===== config.mk =====
export PLATFORM = ihp-sg13g2
export DESIGN_NAME = scan_chain_seq
export DESIGN_NICKNAME = d
export VERILOG_FILES = /design/src/rtl/scan_chain_seq.sv
export SDC_FILE = /design/constraint.sdc
export NUM_CORES = 1
export LEC_CHECK = 0
export BUFFER_PORTS_ARGS = -buffer_cell sg13g2_buf_2
export CAP_MARGIN = 10
export CORE_AREA = 25 25 88 91
export DETAILED_ROUTE_END_ITERATION = 8
export DIE_AREA = 0 0 113 116
export PLACE_DENSITY = 0.74
export SLEW_MARGIN = 20
export SYNTH_ARGS = -nofsm -noshare
export SYNTH_HDL_FRONTEND = slang
export SYNTH_SLANG_ARGS = --single-unit
export TNS_END_PERCENT = 5

===== constraint.sdc =====
create_clock -name CLK -period 1.78 [get_ports CLK]
set_clock_uncertainty 0.15 [all_clocks]
set_input_delay 0.356 -clock CLK [delete_from_list [all_inputs] [get_ports CLK]]
set_output_delay 0.356 -clock CLK [all_outputs]
set_load 0.01 [all_outputs]

===== src/rtl/scan_chain_seq.sv =====
// Multi-chain scan wrapper with autonomous shift/capture sequencer; one pattern per START, period CHAIN_LEN+2.
// Define SCAN_MISR_EN to compact the shifted-out response stream into SIG; otherwise SIG is tied to 0.
module scan_chain_seq #(
    parameter int                CHAIN_LEN  = 4,
    parameter int                NUM_CHAINS = 1,
    parameter int                CNT_W      = 8,
    parameter int                MISR_W     = 16,
    parameter logic [MISR_W-1:0] MISR_POLY  = 16'h1021
) (
    input  logic                             CLK,
    input  logic                             RST,
    input  logic                             START,
    input  logic [NUM_CHAINS-1:0]            SI,
    output logic [NUM_CHAINS-1:0]            SO,
    output logic                             SE,
    output logic                             BUSY,
    output logic                             DONE,
    output logic [CNT_W-1:0]                 PAT_CNT,
    output logic [NUM_CHAINS*CHAIN_LEN-1:0]  FUNC_Q,
    input  logic [NUM_CHAINS*CHAIN_LEN-1:0]  FUNC_D,
    output logic [MISR_W-1:0]                SIG
);
    localparam int SC_W = $clog2(CHAIN_LEN + 1);
    localparam int TOT  = NUM_CHAINS * CHAIN_LEN;
    localparam logic [SC_W-1:0] LAST_SHIFT = SC_W'(CHAIN_LEN - 1);

    typedef enum logic [1:0] {S_IDLE, S_SHIFT, S_CAPTURE} state_t;

    state_t                r_state;
    logic [SC_W-1:0]       r_shift_cnt;
    logic [TOT-1:0]        r_chain;
    logic [CNT_W-1:0]      r_pat_cnt;
    logic                  r_done;
    logic [NUM_CHAINS-1:0] w_so;
    logic [TOT-1:0]        w_shifted;

    always_comb begin
        w_so      = '0;
        w_shifted = '0;
        for (int c = 0; c < NUM_CHAINS; c++) begin
            w_so[c] = r_chain[c*CHAIN_LEN + CHAIN_LEN - 1];
            w_shifted[c*CHAIN_LEN +: CHAIN_LEN] = {r_chain[c*CHAIN_LEN +: CHAIN_LEN-1], SI[c]};
        end
    end

    always_ff @(posedge CLK or posedge RST) begin
        if (RST) begin
            r_state     <= S_IDLE;
            r_shift_cnt <= '0;
            r_chain     <= '0;
            r_pat_cnt   <= '0;
            r_done      <= 1'b0;
        end else begin
            r_done <= 1'b0;
            case (r_state)
                S_IDLE: begin
                    if (START) begin
                        r_state     <= S_SHIFT;
                        r_shift_cnt <= '0;
                    end
                end
                S_SHIFT: begin
                    r_chain     <= w_shifted;
                    r_shift_cnt <= r_shift_cnt + SC_W'(1);
                    if (r_shift_cnt == LAST_SHIFT)
                        r_state <= S_CAPTURE;
                end
                S_CAPTURE: begin
                    r_chain <= FUNC_D;
                    r_done  <= 1'b1;
                    r_state <= S_IDLE;
                    if (r_pat_cnt != '1)
                        r_pat_cnt <= r_pat_cnt + CNT_W'(1);
                end
                default: r_state <= S_IDLE;
            endcase
        end
    end

`ifdef SCAN_MISR_EN
    logic [MISR_W-1:0] r_sig;

    // Compacts exactly the bits leaving the chains, one step per shift edge.
    always_ff @(posedge CLK or posedge RST) begin
        if (RST)
            r_sig <= '0;
        else if (r_state == S_SHIFT)
            r_sig <= {r_sig[MISR_W-2:0], 1'b0}
                   ^ (r_sig[MISR_W-1] ? MISR_POLY : '0)
                   ^ MISR_W'(w_so);
    end

    assign SIG = r_sig;
`else
    assign SIG = '0;
`endif

    assign SO      = w_so;
    assign SE      = (r_state == S_SHIFT);
    assign BUSY    = (r_state != S_IDLE);
    assign DONE    = r_done;
    assign PAT_CNT = r_pat_cnt;
    assign FUNC_Q  = r_chain;

endmodule


# [Word level (Yosys, flattened, before mapping)]
# Index checks and enable logic that the tools add are counted.
[op_classes] add_sub_neg=2 reduce_logical=7 n_eq_ne=6 mux=7
[ops] operator="adder 8 x 1 -> 8 bit, second input constant" count=1
[ops] operator="!= test 8 bit, second input constant" count=1
[ops] operator="one-hot mux 4 bit (2 select lines)" count=1
[ops] operator="one-hot mux 3 bit (2 select lines)" count=1
[ops] operator="AND reduction 2 bit" count=3
[ops] operator="nonzero test 2 bit" count=3
[ops] operator="two-way mux 2 bit" count=2
[ops] operator="one-hot mux 2 bit (2 select lines)" count=1
[ops] operator="adder 3 x 1 -> 3 bit, second input constant" count=1
[ops] operator="== test 3 x 2 -> 1 bit, second input constant" count=1
[ops] operator="two-way mux 3 bit" count=1
[ops] operator="== test 2 x 1 -> 1 bit, second input constant" count=1
[ops] operator="== test 2 bit, second input constant" count=1
[ops] operator="zero test 2 bit" count=1
[ops] operator="!= test 2 x 1 -> 1 bit, second input constant" count=1
[ops] operator="!= test 2 bit, second input constant" count=1
[ops] operator="two-way mux 1 bit" count=1
[word_totals] word_cells=27 out_inout_bits=32 ff_bits=18 in_bits=8

# [Depth between registers and ports, before layout]
# Gate-level depths: netlist of the first run.
[logic_depth] ltp_word=3 ltp_mapped=4 ltp_nobuf=4

# [Least setup slack after synthesis of the first run]
# No wires, ideal clock.
[synth_timing] path_type="reg2reg" from="register r_pat_cnt[1] (netlist: PAT_CNT[1])" to="register r_pat_cnt[6] (netlist: PAT_CNT[6])" stages_incl_launch_ff=4 arrival_ps=762 slack_ps=746 setup_ps=122 n_path_buf=0 path_cell_list="dfrbpq_1 -> and4_1 -> and4_1 -> mux2_1"
[synth_via] elab_chain_len=2
[synth_lines] item="start, declared" line="32" rtl="logic [CNT_W-1:0] r_pat_cnt;"
[synth_lines] item="start signal, assigned" line="73" rtl="r_pat_cnt <= r_pat_cnt + CNT_W'(1);"
[synth_lines] item="branches (longest 2 deep; another with adder 8 x 1 -> 8 bit)"
# Several ways; the timed one is not identified.
# A chain may end at the register's enable or synchronous reset.

# [Worst setup path after layout of the first run]
[layout_timing] from="register r_state[1]" to="output SE"
[layout_via] elab_chain_len=1
[layout_lines] item="start, declared" line="29" rtl="state_t r_state;"
[layout_lines] item="start signal, assigned" line="48" rtl="r_state <= S_IDLE;"
[layout_lines] item="start signal, assigned" line="58" rtl="r_state <= S_SHIFT;"
[layout_lines] item="start signal, assigned" line="66" rtl="r_state <= S_CAPTURE;"
[layout_lines] item="== test 2 x 1 -> 1 bit" line="99" rtl="assign SE = (r_state == S_SHIFT);"
[layout_lines] item="end, declared" line="15" rtl="output logic SE,"
# No other way between the ends.

==> results of run 1 <==
==> worst min-delay path by stage <==
| stage | endpoint | slack [ps] | cells past startpoint |
|---|---|---|---|
| 2_1_floorplan | r_state[1]$_DFFE_PP0P_ | 130 | 1 |
| 3_3_place_gp | r_state[1]$_DFFE_PP0P_ | 140 | 1 |
| 6_report | r_state[1]$_DFFE_PP0P_ | 170 | 1 |
| 5_1_grt | r_state[1]$_DFFE_PP0P_ | 190 | 1 |
| 4_1_cts | r_state[1]$_DFFE_PP0P_ | 170 | 1 |
| 3_5_place_dp | r_state[1]$_DFFE_PP0P_ | 150 | 1 |
==> sequential cells by signal, summed over array words and instances (netlist names) <==
signal       flops
DONE             1
FUNC_Q           4
PAT_CNT          8
r_shift_cnt      3
r_state          2
==> cell families after synthesis <==
group / share of synthesized area
AND/OR/NAND/NOR: 0.148
buffers and inverters: 0.108
AO/OA/AOI/OAI: 0.119
flip-flops: 0.527
multiplexers: 0.0759
XOR/XNOR: 0.0174
other: 0.00434
==> worst register-to-register path, delay by kind of cell, from the launching register on <==
family,cells,stage delay [ps]
DFF,1,240
muxes,1,160
and+or+nand+nor,2,350
buffers and inverters,2,170
==> cells in the mapped netlist, types with 2 or more instances <==
| cell | number | share of area |
|---|---|---|
| sg13g2_buf_1 | 17 | 0.074 |
| sg13g2_dfrbpq_1 | 18 | 0.53 |
| sg13g2_o21ai_1 | 14 | 0.076 |
| sg13g2_inv_1 | 7 | 0.023 |
| sg13g2_nand3_1 | 3 | 0.016 |
| sg13g2_nor2_1 | 2 | 0.0087 |
| sg13g2_a21oi_1 | 3 | 0.016 |
| sg13g2_nand2b_1 | 4 | 0.022 |
| sg13g2_a22oi_1 | 3 | 0.019 |
| sg13g2_mux2_1 | 7 | 0.076 |
| sg13g2_and4_1 | 2 | 0.017 |
| sg13g2_nand2_1 | 5 | 0.022 |
| sg13g2_nor3_1 | 3 | 0.016 |
| sg13g2_or2_1 | 4 | 0.022 |
==> final cells by class <==
type	count	area, um2
fillers	236	2070
flip-flops and latches	18	882
multi-input cells	56	602
repair buffers	27	238
tie cells	16	116
inverters	8	49.0
clock buffers	5	45.4
clock inverters	2	10.9
==> layer usage <==
metal   wire, um  global-route usage  vias to the layer above  share of wire
Metal2      1850              0.0956                      311           0.54
Metal1         -                   -                      383              -
Metal3      1560              0.0644                        2           0.45
Metal4        16                   0                        0         0.0047
Metal5         0                   0                        -              0
==> power groups by stage <==
stage / Sequential [mW] / Combinational, mW / Clock, mW
detailed placement: 0.815 / 0.344 / 0
global placement: 0.806 / 0.338 / 0
CTS: 0.806 / 0.349 / 0.155
floorplan: 0.803 / 0.222 / 0
global route: 0.822 / 0.389 / 0.178
finish: 0.805 / 0.345 / 0.147
==> results.txt, run 1 <==
The net switching fraction of the power came out at 0.269. Measured on the finished design, the core utilization comes to 0.485. With fillers left out, the area of the finished cells amounts to 0.00194 mm2. The minimum setup slack among reg-to-reg paths came out at 590 ps.

The clock-pin transition on the worst setup and hold timing paths came out at 60 ps. The share of the clock period used by the worst path after layout came out at 0.756. The number of global-route vias before repair is ~790.

Walking the worst path, the cells encountered are nand2b_1 -> inv_1 -> buf_2. Of the total power, combinational logic draws 0.266. The max-fanout violation count is 0.

The minimum setup slack after placement is slightly above 600 ps. The critical path data arrival time is 840 ps. The full die area came out at 0.0131 mm2. STA classifies the critical path startpoint as a register. The top fanout value on the critical path is 8. The largest net degree at the start of global routing came out at 9. In this run the deepest clock path goes through 2 buffers.

The number of remaining DRC errors came out at 0. The number of hold violations in the final report is 0. The total cell area at the placement stage came out at 0.00189 mm2. The average wire per standard cell is 26.0 um. The maximum achievable frequency is 744 MHz. The initialized floorplan defines 17 standard-cell rows. The number of buffers inserted to repair setup after CTS came out at 0. After detailed routing, the number of vias per cell comes to 5.27. The instance count on the critical path is 3. The detail route stage leaves a number of antenna-violating nets equal to 0. The endpoint identified for the worst register-to-register timing path is PAT_CNT[6]$_DFFE_PP0P_.

The H-tree was split into 2 levels. The library cells used most frequently in the layout, excluding fill and tap cells, are 28 x sg13g2_buf_2, 18 x sg13g2_dfrbpq_1, 16 x sg13g2_tielo. Of the total power, registers draw 0.621. Setup slack on the critical path of the routed design comes to 435 ps. The post-layout net count came out at 140. The length in cells of the worst reg-to-reg path came out at 5. For this configuration, the core starts out at a cell density of 0.417. 40 I/O pins were placed. The clock tree from TritonCTS is done. In the final layout, the share of cells above drive strength 1 is 0.227.

The mean instance size in the synthesized netlist came out at 16.6 um2. The first global-routing pass estimated between 5000 and 6000 um of wire. The tap cell count is 0.

The reported net switching power is approximately 350 uW. The post-synthesis instance area came out at 0.00167 mm2. The number of port buffers is 23. The number of antenna violations at the first check in global routing is 0. The critical path is of the reg -> out type. The global-route total usage across every layer is 0.0393. For this run, the number of Yosys warnings is 1. The stage delay of the slowest cell on the critical path came out at 250 ps. The worst hold margin is 169 ps. The netlist uses 23 different library cells. The tree is rooted in a sg13g2_buf_2.

The largest individual stage delay along the critical path comes from the cell sg13g2_dfrbpq_1. The floorplan step set the die height to 116 um. The launch point of the worst path is r_state[1]$_DFFE_PP0P_. The relative contribution of the clock network to total power is 0.114.

The run finished with clean final reports. The cell family contributing the most delay on the critical path is flip-flops. For this run, the leading register cell type out of synthesis is sg13g2_dfrbpq_1. In this run, post-CTS hold repair placed 0 buffers. For the pin with the worst max-slew slack, the measured transition is 236 ps. Setup violations remaining at the end of the flow were counted as 0. The max-slew violation count is 0. The critical path ends at SE. The finished layout holds between 100 and 150 standard cells, fillers aside. The leakage power is 139 nW. The number of buffers and inverters on the critical path came out at 2. The clock drives 18 sinks. The worst hold path begins at r_shift_cnt[2]$_DFFE_PP0P_. TritonCTS created 5 clock buffers. The horizontal die dimension came out at 113 um.

The worst register-to-register path begins at r_state[0]$_DFFE_PP0P_. The count of antenna diodes in the layout is 0. At the later pin of the worst-skew pair, clock insertion delay measures about 190 ps. The worst-case IR drop observed on VDD is approximately 2800 uV. The tightest slew margin relative to the limit is 0.906. The leading cell type in the layout, fill and taps excluded is sg13g2_buf_2.

The via count came out at 696. Compared with the post-synthesis result, the final layout area differs by 16.2%. Setup total negative slack on the finished layout was measured at 0 ps. The initial DRC count is 36. The post-CTS resize count is 0. The number of maximum-capacitance violations is 0. Setup repair after global routing left no endpoint under its margin. In this run the standard cell core region covers around 0.004 mm2. The post-detailed-placement half-perimeter wirelength is 2700 um.

The number of placed instances, taps included, is 125. The internal power consumption is about 950 uW. The iteration count of the initial detailed-routing pass is 3. Counting flops and latches in the post-synthesis netlist gives 18.

The global placer's final weighted congestion is 0.559. Wires add up to 3430 um. Dividing total power by cell area gives a power density of 668 mW/mm2. The time the worst path needs with I/O delays and setup is 1340 ps. The data required time at the worst endpoint came out at 1270 ps. STA classifies the critical path endpoint as an output port. The instance count of the mapped netlist came out at 101. The overflow left after global routing is 0.

The sequential area share after synthesis came out at 0.527. The overall power is 1.30 mW. The path class of the tightest hold or removal check is reg -> reg.
(Power assumes the default switching activity.)
==> inputs of run 2 (changes only) <==
clock period = 1.4 ns   (was 1.78 ns; I/O delays follow)
==> results.txt, run 2 (same netlist as run 1, synthesis figures left out) <==
The clock-pin transition on the worst setup and hold timing paths came out at 60 ps (about the same). The stage delay of the slowest cell on the critical path is 250 ps (about the same). The horizontal die dimension is 113 um (unchanged). The slew at the pin with the worst max-slew slack is 199 ps (-37.8 ps). The number of port buffers came out at 23 (unchanged).

The post-synthesis to final-layout area growth was 16.2% (unchanged). The share of layout cells above drive strength 1 is 0.227 (unchanged). The initial DRC count came out at 56 (+56%). The reported net switching power came out at 439 uW (+26%).

The power share of the combinational group is 0.266 (about the same). The overall power came out at 1.64 mW (+27%). The number of vias per cell after detailed routing came to 5.25 (-0.43%). The leakage power is 135 nW (-2.6%). The max-fanout violation count came out at 0 (unchanged). The tightest slew margin relative to the limit is 0.921 (+0.0151).

The global placer's final weighted congestion is 0.545 (-2.5%). The wire length of the first global-routing pass is 4970 um (-7.0%). The post-detailed-placement half-perimeter wirelength was 2700 um (about the same).

The iteration count of the initial detailed-routing pass came out at 4 (+1). The number of hold violations in the final report came out at 0 (unchanged). The post-layout net count is 140 (unchanged). The height of the die came to 116 um (unchanged). Leaving out fill and tap cells, the most frequent cells in the layout are 28 x sg13g2_buf_2, 18 x sg13g2_dfrbpq_1, 16 x sg13g2_tielo.

The top fanout value on the critical path came to 8 (unchanged). The run finished with clean final reports. The wire length on Metal2 was 1750 um (-5.3%).

The global-route total usage across every layer came out at 0.0364 (-0.00290). The kind of start point of the critical path is a register. The number of routed nets with antenna violations came out at 0 (unchanged). The number of fill cells came to 249 (+5.5%). The largest net degree at the start of global routing came to 9 (unchanged). The placeable core region came out at 0.00401 mm2 (unchanged).

The total area of multi-input combinational cells was 602 um2 (unchanged). The total negative slack came out at 0 ps (unchanged). The number of global-route vias before repair came out at 712 (-10%). The number of flip-flops in the largest register is 8 (unchanged). The via count came out at 693 (-0.43%).

Among all stages on the critical path, the largest delay is contributed by sg13g2_dfrbpq_1. The post-CTS resize count is 0 (unchanged). The maximum vdd ir drop came out at 8010 uV (+190%). The number of antenna violations at the first check in global routing was 0 (unchanged).

The number of maximum-capacitance violations came out at 0 (unchanged). The register cell area after layout is 882 um2 (unchanged). The data required time at the worst endpoint came out at 970 ps (-300 ps). The root buffer selected by CTS is sg13g2_buf_2. The cell family contributing the most delay on the critical path is flip-flops. Dividing the final minimum period by the clock period gives 0.894. The number of buffers inserted for hold repair after clock tree synthesis came out at 0 (unchanged). The setup path with the least slack is of type reg -> out. The later-pin clock latency in the skew report came out at 190 ps (about the same). The areal power density over the cells is 846 mW/mm2 (+27%). The overflow left after global routing is 0 (unchanged). The count of antenna diodes in the layout is 0 (unchanged).

STA classifies the critical path endpoint as an output port. The net switching fraction of the power is 0.267 (-0.00222). The signal on the critical path passes through nand2b_1 -> inv_1 -> buf_2. Setup repair after global routing left no endpoint under its margin. The minimum setup slack among reg-to-reg paths came out at 320 ps (-270 ps). The number of buffers and inverters on the critical path is 2 (unchanged). The type of the most critical hold path is in -> reg. The average wire per standard cell is 25.4 um (-2.0%). The wire length on Metal3 is 1550 um (-0.71%). The setup-violating endpoint count in the final report is 0 (unchanged).

The depth of the CTS H-tree is 2 (unchanged). The aggregate routed wire length is 3360 um (-2.0%). The part of the power in registers is 0.620 (about the same).

The internal power consumption is 1.21 mW (+27%). The number of clock sinks came out at 18 (unchanged). The critical path data arrival time is 820 ps (-20 ps). The maximum achievable frequency came out at 799 MHz. The tap cell count came out at 0 (unchanged).

The number of core rows was 17 (unchanged). Leaving out fill and tap cells, the most frequent cell in the layout is sg13g2_buf_2. The full die area is 0.0131 mm2 (unchanged). The number of buffers inserted to repair setup after CTS was 0 (unchanged).

The number of CTS-inserted buffers is 5 (unchanged). The effective utilization at floorplan came out at 0.417 (unchanged). The maximum clock insertion buffer count came to 2 (unchanged). The relative contribution of the clock network to total power was 0.113 (about the same). The amount of wire on Metal4 after detailed routing came out at 57 um (+260%). The number of top-level pins came out at 40 (unchanged). The number of remaining DRC errors came out at 0 (unchanged). TritonCTS built the clock tree. The time the worst path needs with I/O delays and setup is 1250 ps. The max-slew violation count is 0 (unchanged).
## run 2: power by group through the flow
stage | combinational [mW] | sequential, mW | clock [mW]
floorplan | 0.283 | 1.02 | 0
global placement | 0.433 | 1.02 | 0
detailed placement | 0.437 | 1.03 | 0
CTS | 0.445 | 1.02 | 0.190
global route | 0.491 | 1.04 | 0.214
finish | 0.438 | 1.02 | 0.186
## run 2: per-layer routing
layer,share of wire,vias up,track usage
Metal5,0,-,0
Metal4,0.017,0,0
Metal3,0.46,7,0.0585
Metal2,0.52,304,0.0900
Metal1,-,382,-
## run 2: worst paths after layout
| path | start | to | depth (start not counted) |
|---|---|---|---|
| min in group asynchronous | RST | r_shift_cnt[2]$_DFFE_PP0P_ | 2 |
| hold reg to reg | r_shift_cnt[2]$_DFFE_PP0P_ | r_state[1]$_DFFE_PP0P_ | 1 |
| max in group asynchronous | RST | PAT_CNT[3]$_DFFE_PP0P_ | 3 |
| setup reg to reg | PAT_CNT[1]$_DFFE_PP0P_ | PAT_CNT[6]$_DFFE_PP0P_ | 3 |
| setup / recovery | r_state[1]$_DFFE_PP0P_ | SE | 3 |
| hold / removal | SI | FUNC_Q[0]$_DFFE_PP0P_ | 3 |
## run 2: area by class of cell
class / count / share of cell area
clock buffer: 5 / 0.0233
clock inverter: 2 / 0.00560
inverter: 8 / 0.0252
multi-input combinational: 56 / 0.310
sequential: 18 / 0.454
tie: 16 / 0.0598
timing repair buffer: 27 / 0.122
## run 2: tightest hold or removal path, cell delays in order
cell and delay (ps):
sg13g2_buf_2 50, sg13g2_a22oi_1 50, sg13g2_o21ai_1 40
## run 2: through the flow
step | std cells | area [um2] | utilization | worst slack (ps) | hold slack (ps)
after floorplan | 116 | 1780 | - | 366 | 125
after global placement | 125 | 1890 | 0.471 | 365 | 140
after detailed placement | 125 | 1890 | 0.471 | 345 | 144
after CTS | 132 | 1940 | 0.485 | 138 | 143
after global routing | 132 | 1940 | 0.485 | 35.7 | 132
final | 132 | 1940 | 0.485 | 149 | 143
==> inputs of run 3 (changes only) <==
PLACE_DENSITY = 0.77   (was 0.74)
clock period = 1.15 ns   (was 1.4 ns; I/O delays follow)
==> results.txt, run 3 (same netlist as run 1, synthesis figures left out) <==
The global-route total usage across every layer is 0.0376 (+0.00117). The register cell area after layout is 884 um2 (+0.21%). The max-slew violation count came out at 0 (unchanged). The library cell used most frequently in the layout, excluding fill and tap cells, is sg13g2_buf_2.

The top fanout value on the critical path is 6 (-2). The initial DRC count was 87 (+55%). The areal power density over the cells is 1030 mW/mm2 (+22%). The number of fill cells came out at 258 (+3.6%). The number of port buffers came out at 23 (unchanged). The stage delay of the slowest cell on the critical path came out at 250 ps (about the same). TritonCTS built the clock tree. The iteration count of the initial detailed-routing pass came out at 4 (unchanged). The number of antenna violations at the first check in global routing came to 0 (unchanged). The total area of multi-input combinational cells came to 602 um2 (unchanged). The horizontal die dimension came to 113 um (unchanged).

The number of flip-flops in the largest register came out at 8 (unchanged). The effective utilization at floorplan is 0.417 (unchanged). The number of CTS-inserted buffers is 5 (unchanged).

The count of antenna diodes in the layout is 0 (unchanged). The share of the clock period used by the worst path after layout came out at 0.930. The wire length of the first global-routing pass is 5190 um (+4.5%). The number of buffers inserted for hold repair after clock tree synthesis is 0 (unchanged). Setup repair after global routing left no endpoint under its margin. The number of global-route vias before repair is 724 (+1.7%). For this run, the top clock speed supported by timing is 935 MHz. The depth of the CTS H-tree is 2 (unchanged). The minimum setup slack after placement came to 101 ps (-244 ps). The slew at the pin with the worst max-slew slack was 167 ps (-31.8 ps). The number of remaining DRC errors came out at 0 (unchanged).

The height of the die came out at 116 um (unchanged). The full die area came out at 0.0131 mm2 (unchanged). The later-pin clock latency in the skew report was 180 ps (about the same). The number of maximum-capacitance violations is 0 (unchanged). The via count is 712 (+2.7%).

The data required time at the worst endpoint is 1070 ps (+100 ps). The number of buffers inserted to repair setup after CTS is 0 (unchanged). The tightest slew margin relative to the limit is 0.934 (+0.0127). The aggregate routed wire length came out at 3500 um (+4.1%). The tightest min-delay check is of the in -> reg type. The area growth from synthesis to layout is 19.2%. The slowest stage of the critical path belongs to the cell sg13g2_dfrbpq_1. The number of core rows is 17 (unchanged). The number of vias per cell after detailed routing is 5.20 (-1.0%).

The utilization of the core after routing is 0.497 (+0.0127). The overflow left after global routing came out at 0 (unchanged). The kind of start point of the critical path is a register. The largest net degree at the start of global routing is 9 (unchanged). The maximum clock insertion buffer count came to 2 (unchanged). The global placer's final weighted congestion came out at 0.516 (-5.3%). The total cell area at the placement stage is 0.00193 mm2 (+2.1%). The number of top-level pins is 40 (unchanged). The clock-pin transition on the worst setup and hold timing paths came out at 60 ps (about the same).

The signal on the critical path passes through and4_1 -> and4_1 -> mux2_1. The tap cell count came out at 0 (unchanged). The maximum vdd ir drop is 4110 uV (-49%).

The number of routed nets with antenna violations is 0 (unchanged). The placeable core region is 0.00401 mm2 (unchanged). The critical path data arrival time is 990 ps (+170 ps). The cell repeated most along the worst path is sg13g2_and4_1. The max-fanout violation count came out at 0 (unchanged). The post-route cell area is 0.00199 mm2 (+2.6%). The total negative slack came out at 0 ps (unchanged).

The leakage power came out at 131 nW (-3.6%). The minimum setup slack in the final design is 80.6 ps (-68.2 ps). The number of clock sinks came out at 18 (unchanged). In the layout the commonest cells are 31 x sg13g2_buf_2, 17 x sg13g2_dfrbpq_1, 16 x sg13g2_tielo. The kind of critical path is reg -> reg. The average wire per standard cell is 25.5 um (+0.31%).

The share of layout cells above drive strength 1 was 0.255 (+0.0282). The number of hold violations in the final report came out at 0 (unchanged). The setup-violating endpoint count in the final report is 0 (unchanged).

Subtracting the final worst setup slack from the clock period gives ~1100 ps. The flow ran to the end, and the final reports show no timing, DRC or antenna violations. The root buffer selected by CTS is sg13g2_buf_2.

The post-layout net count came to 145 (+3.6%). The post-detailed-placement half-perimeter wirelength is 2930 um (+8.3%). The kind of capture point of the worst setup path is a register.
-- run 3: changes by cell type in the layout (fill, tap and decap cells not counted), sizes merged --
cell  delta
buf      +5
-- run 3: critical path, delay by kind of cell, from the launching register on --
kind / cells / cell delay (ps)
flip-flops: 1 / 250
AND/OR/NAND/NOR: 2 / 400
multiplexers: 1 / 160
-- run 3: final timing paths --
check / from / endpoint / slack (ps) / depth (start not counted)
max in group asynchronous: RST / PAT_CNT[6]$_DFFE_PP0P_ / 510 / 3
worst max register to register: PAT_CNT[2]$_DFFE_PP0P_ / PAT_CNT[6]$_DFFE_PP0P_ / 80 / 3
min in group asynchronous: RST / DONE$_DFF_PP0_ / 140 / 2
worst min register to register: PAT_CNT[7]$_DFFE_PP0P_ / PAT_CNT[7]$_DFFE_PP0P_ / 170 / 1
worst max-delay path: PAT_CNT[2]$_DFFE_PP0P_ / PAT_CNT[6]$_DFFE_PP0P_ / 80 / 3
worst min-delay path: SI / FUNC_Q[0]$_DFFE_PP0P_ / 100 / 3
-- run 3: what timing repair did --
action | in CTS | in global routing
setup endpoints to repair | 1 | 2
pin swaps | 0 | 0
hold endpoints to repair | 0 | 0
resized for setup | 1 | 3
-- run 3: area by class of cell --
class	count	area share
Timing Repair Buffer	32	0.144
Inverter	8	0.0246
Clock inverter	2	0.00546
Sequential cell	18	0.443
Multi-Input combinational cell	56	0.302
Tie cell	16	0.0582
Clock buffer	5	0.0227
-- run 3: power breakdown --
group	internal (mW)	total (mW)	switching [mW]
clock	0.0916	0.227	0.135
combinational	0.298	0.609	0.311
sequential	1.11	1.21	0.102
total	1.50	2.05	0.548
-- run 3: through the flow --
step / hold slack [ps] / power, mW / cells
final: 97.1 / 2.05 / 137
after CTS: 89.3 / 2.06 / 137
after global placement: 145 / 1.80 / 130
after global routing: 79.9 / 2.17 / 137
after floorplan: 125 / 1.59 / 116
after detailed placement: 151 / 1.83 / 130
-- run 3: layer usage --
metal   track usage  vias up  share of wire  wire (um)
Metal1            -      394              -          -
Metal2        0.104      303           0.61       2120
Metal3       0.0515       13           0.38       1310
Metal4            0        2          0.015         54
Metal5            0        -         0.0017          6
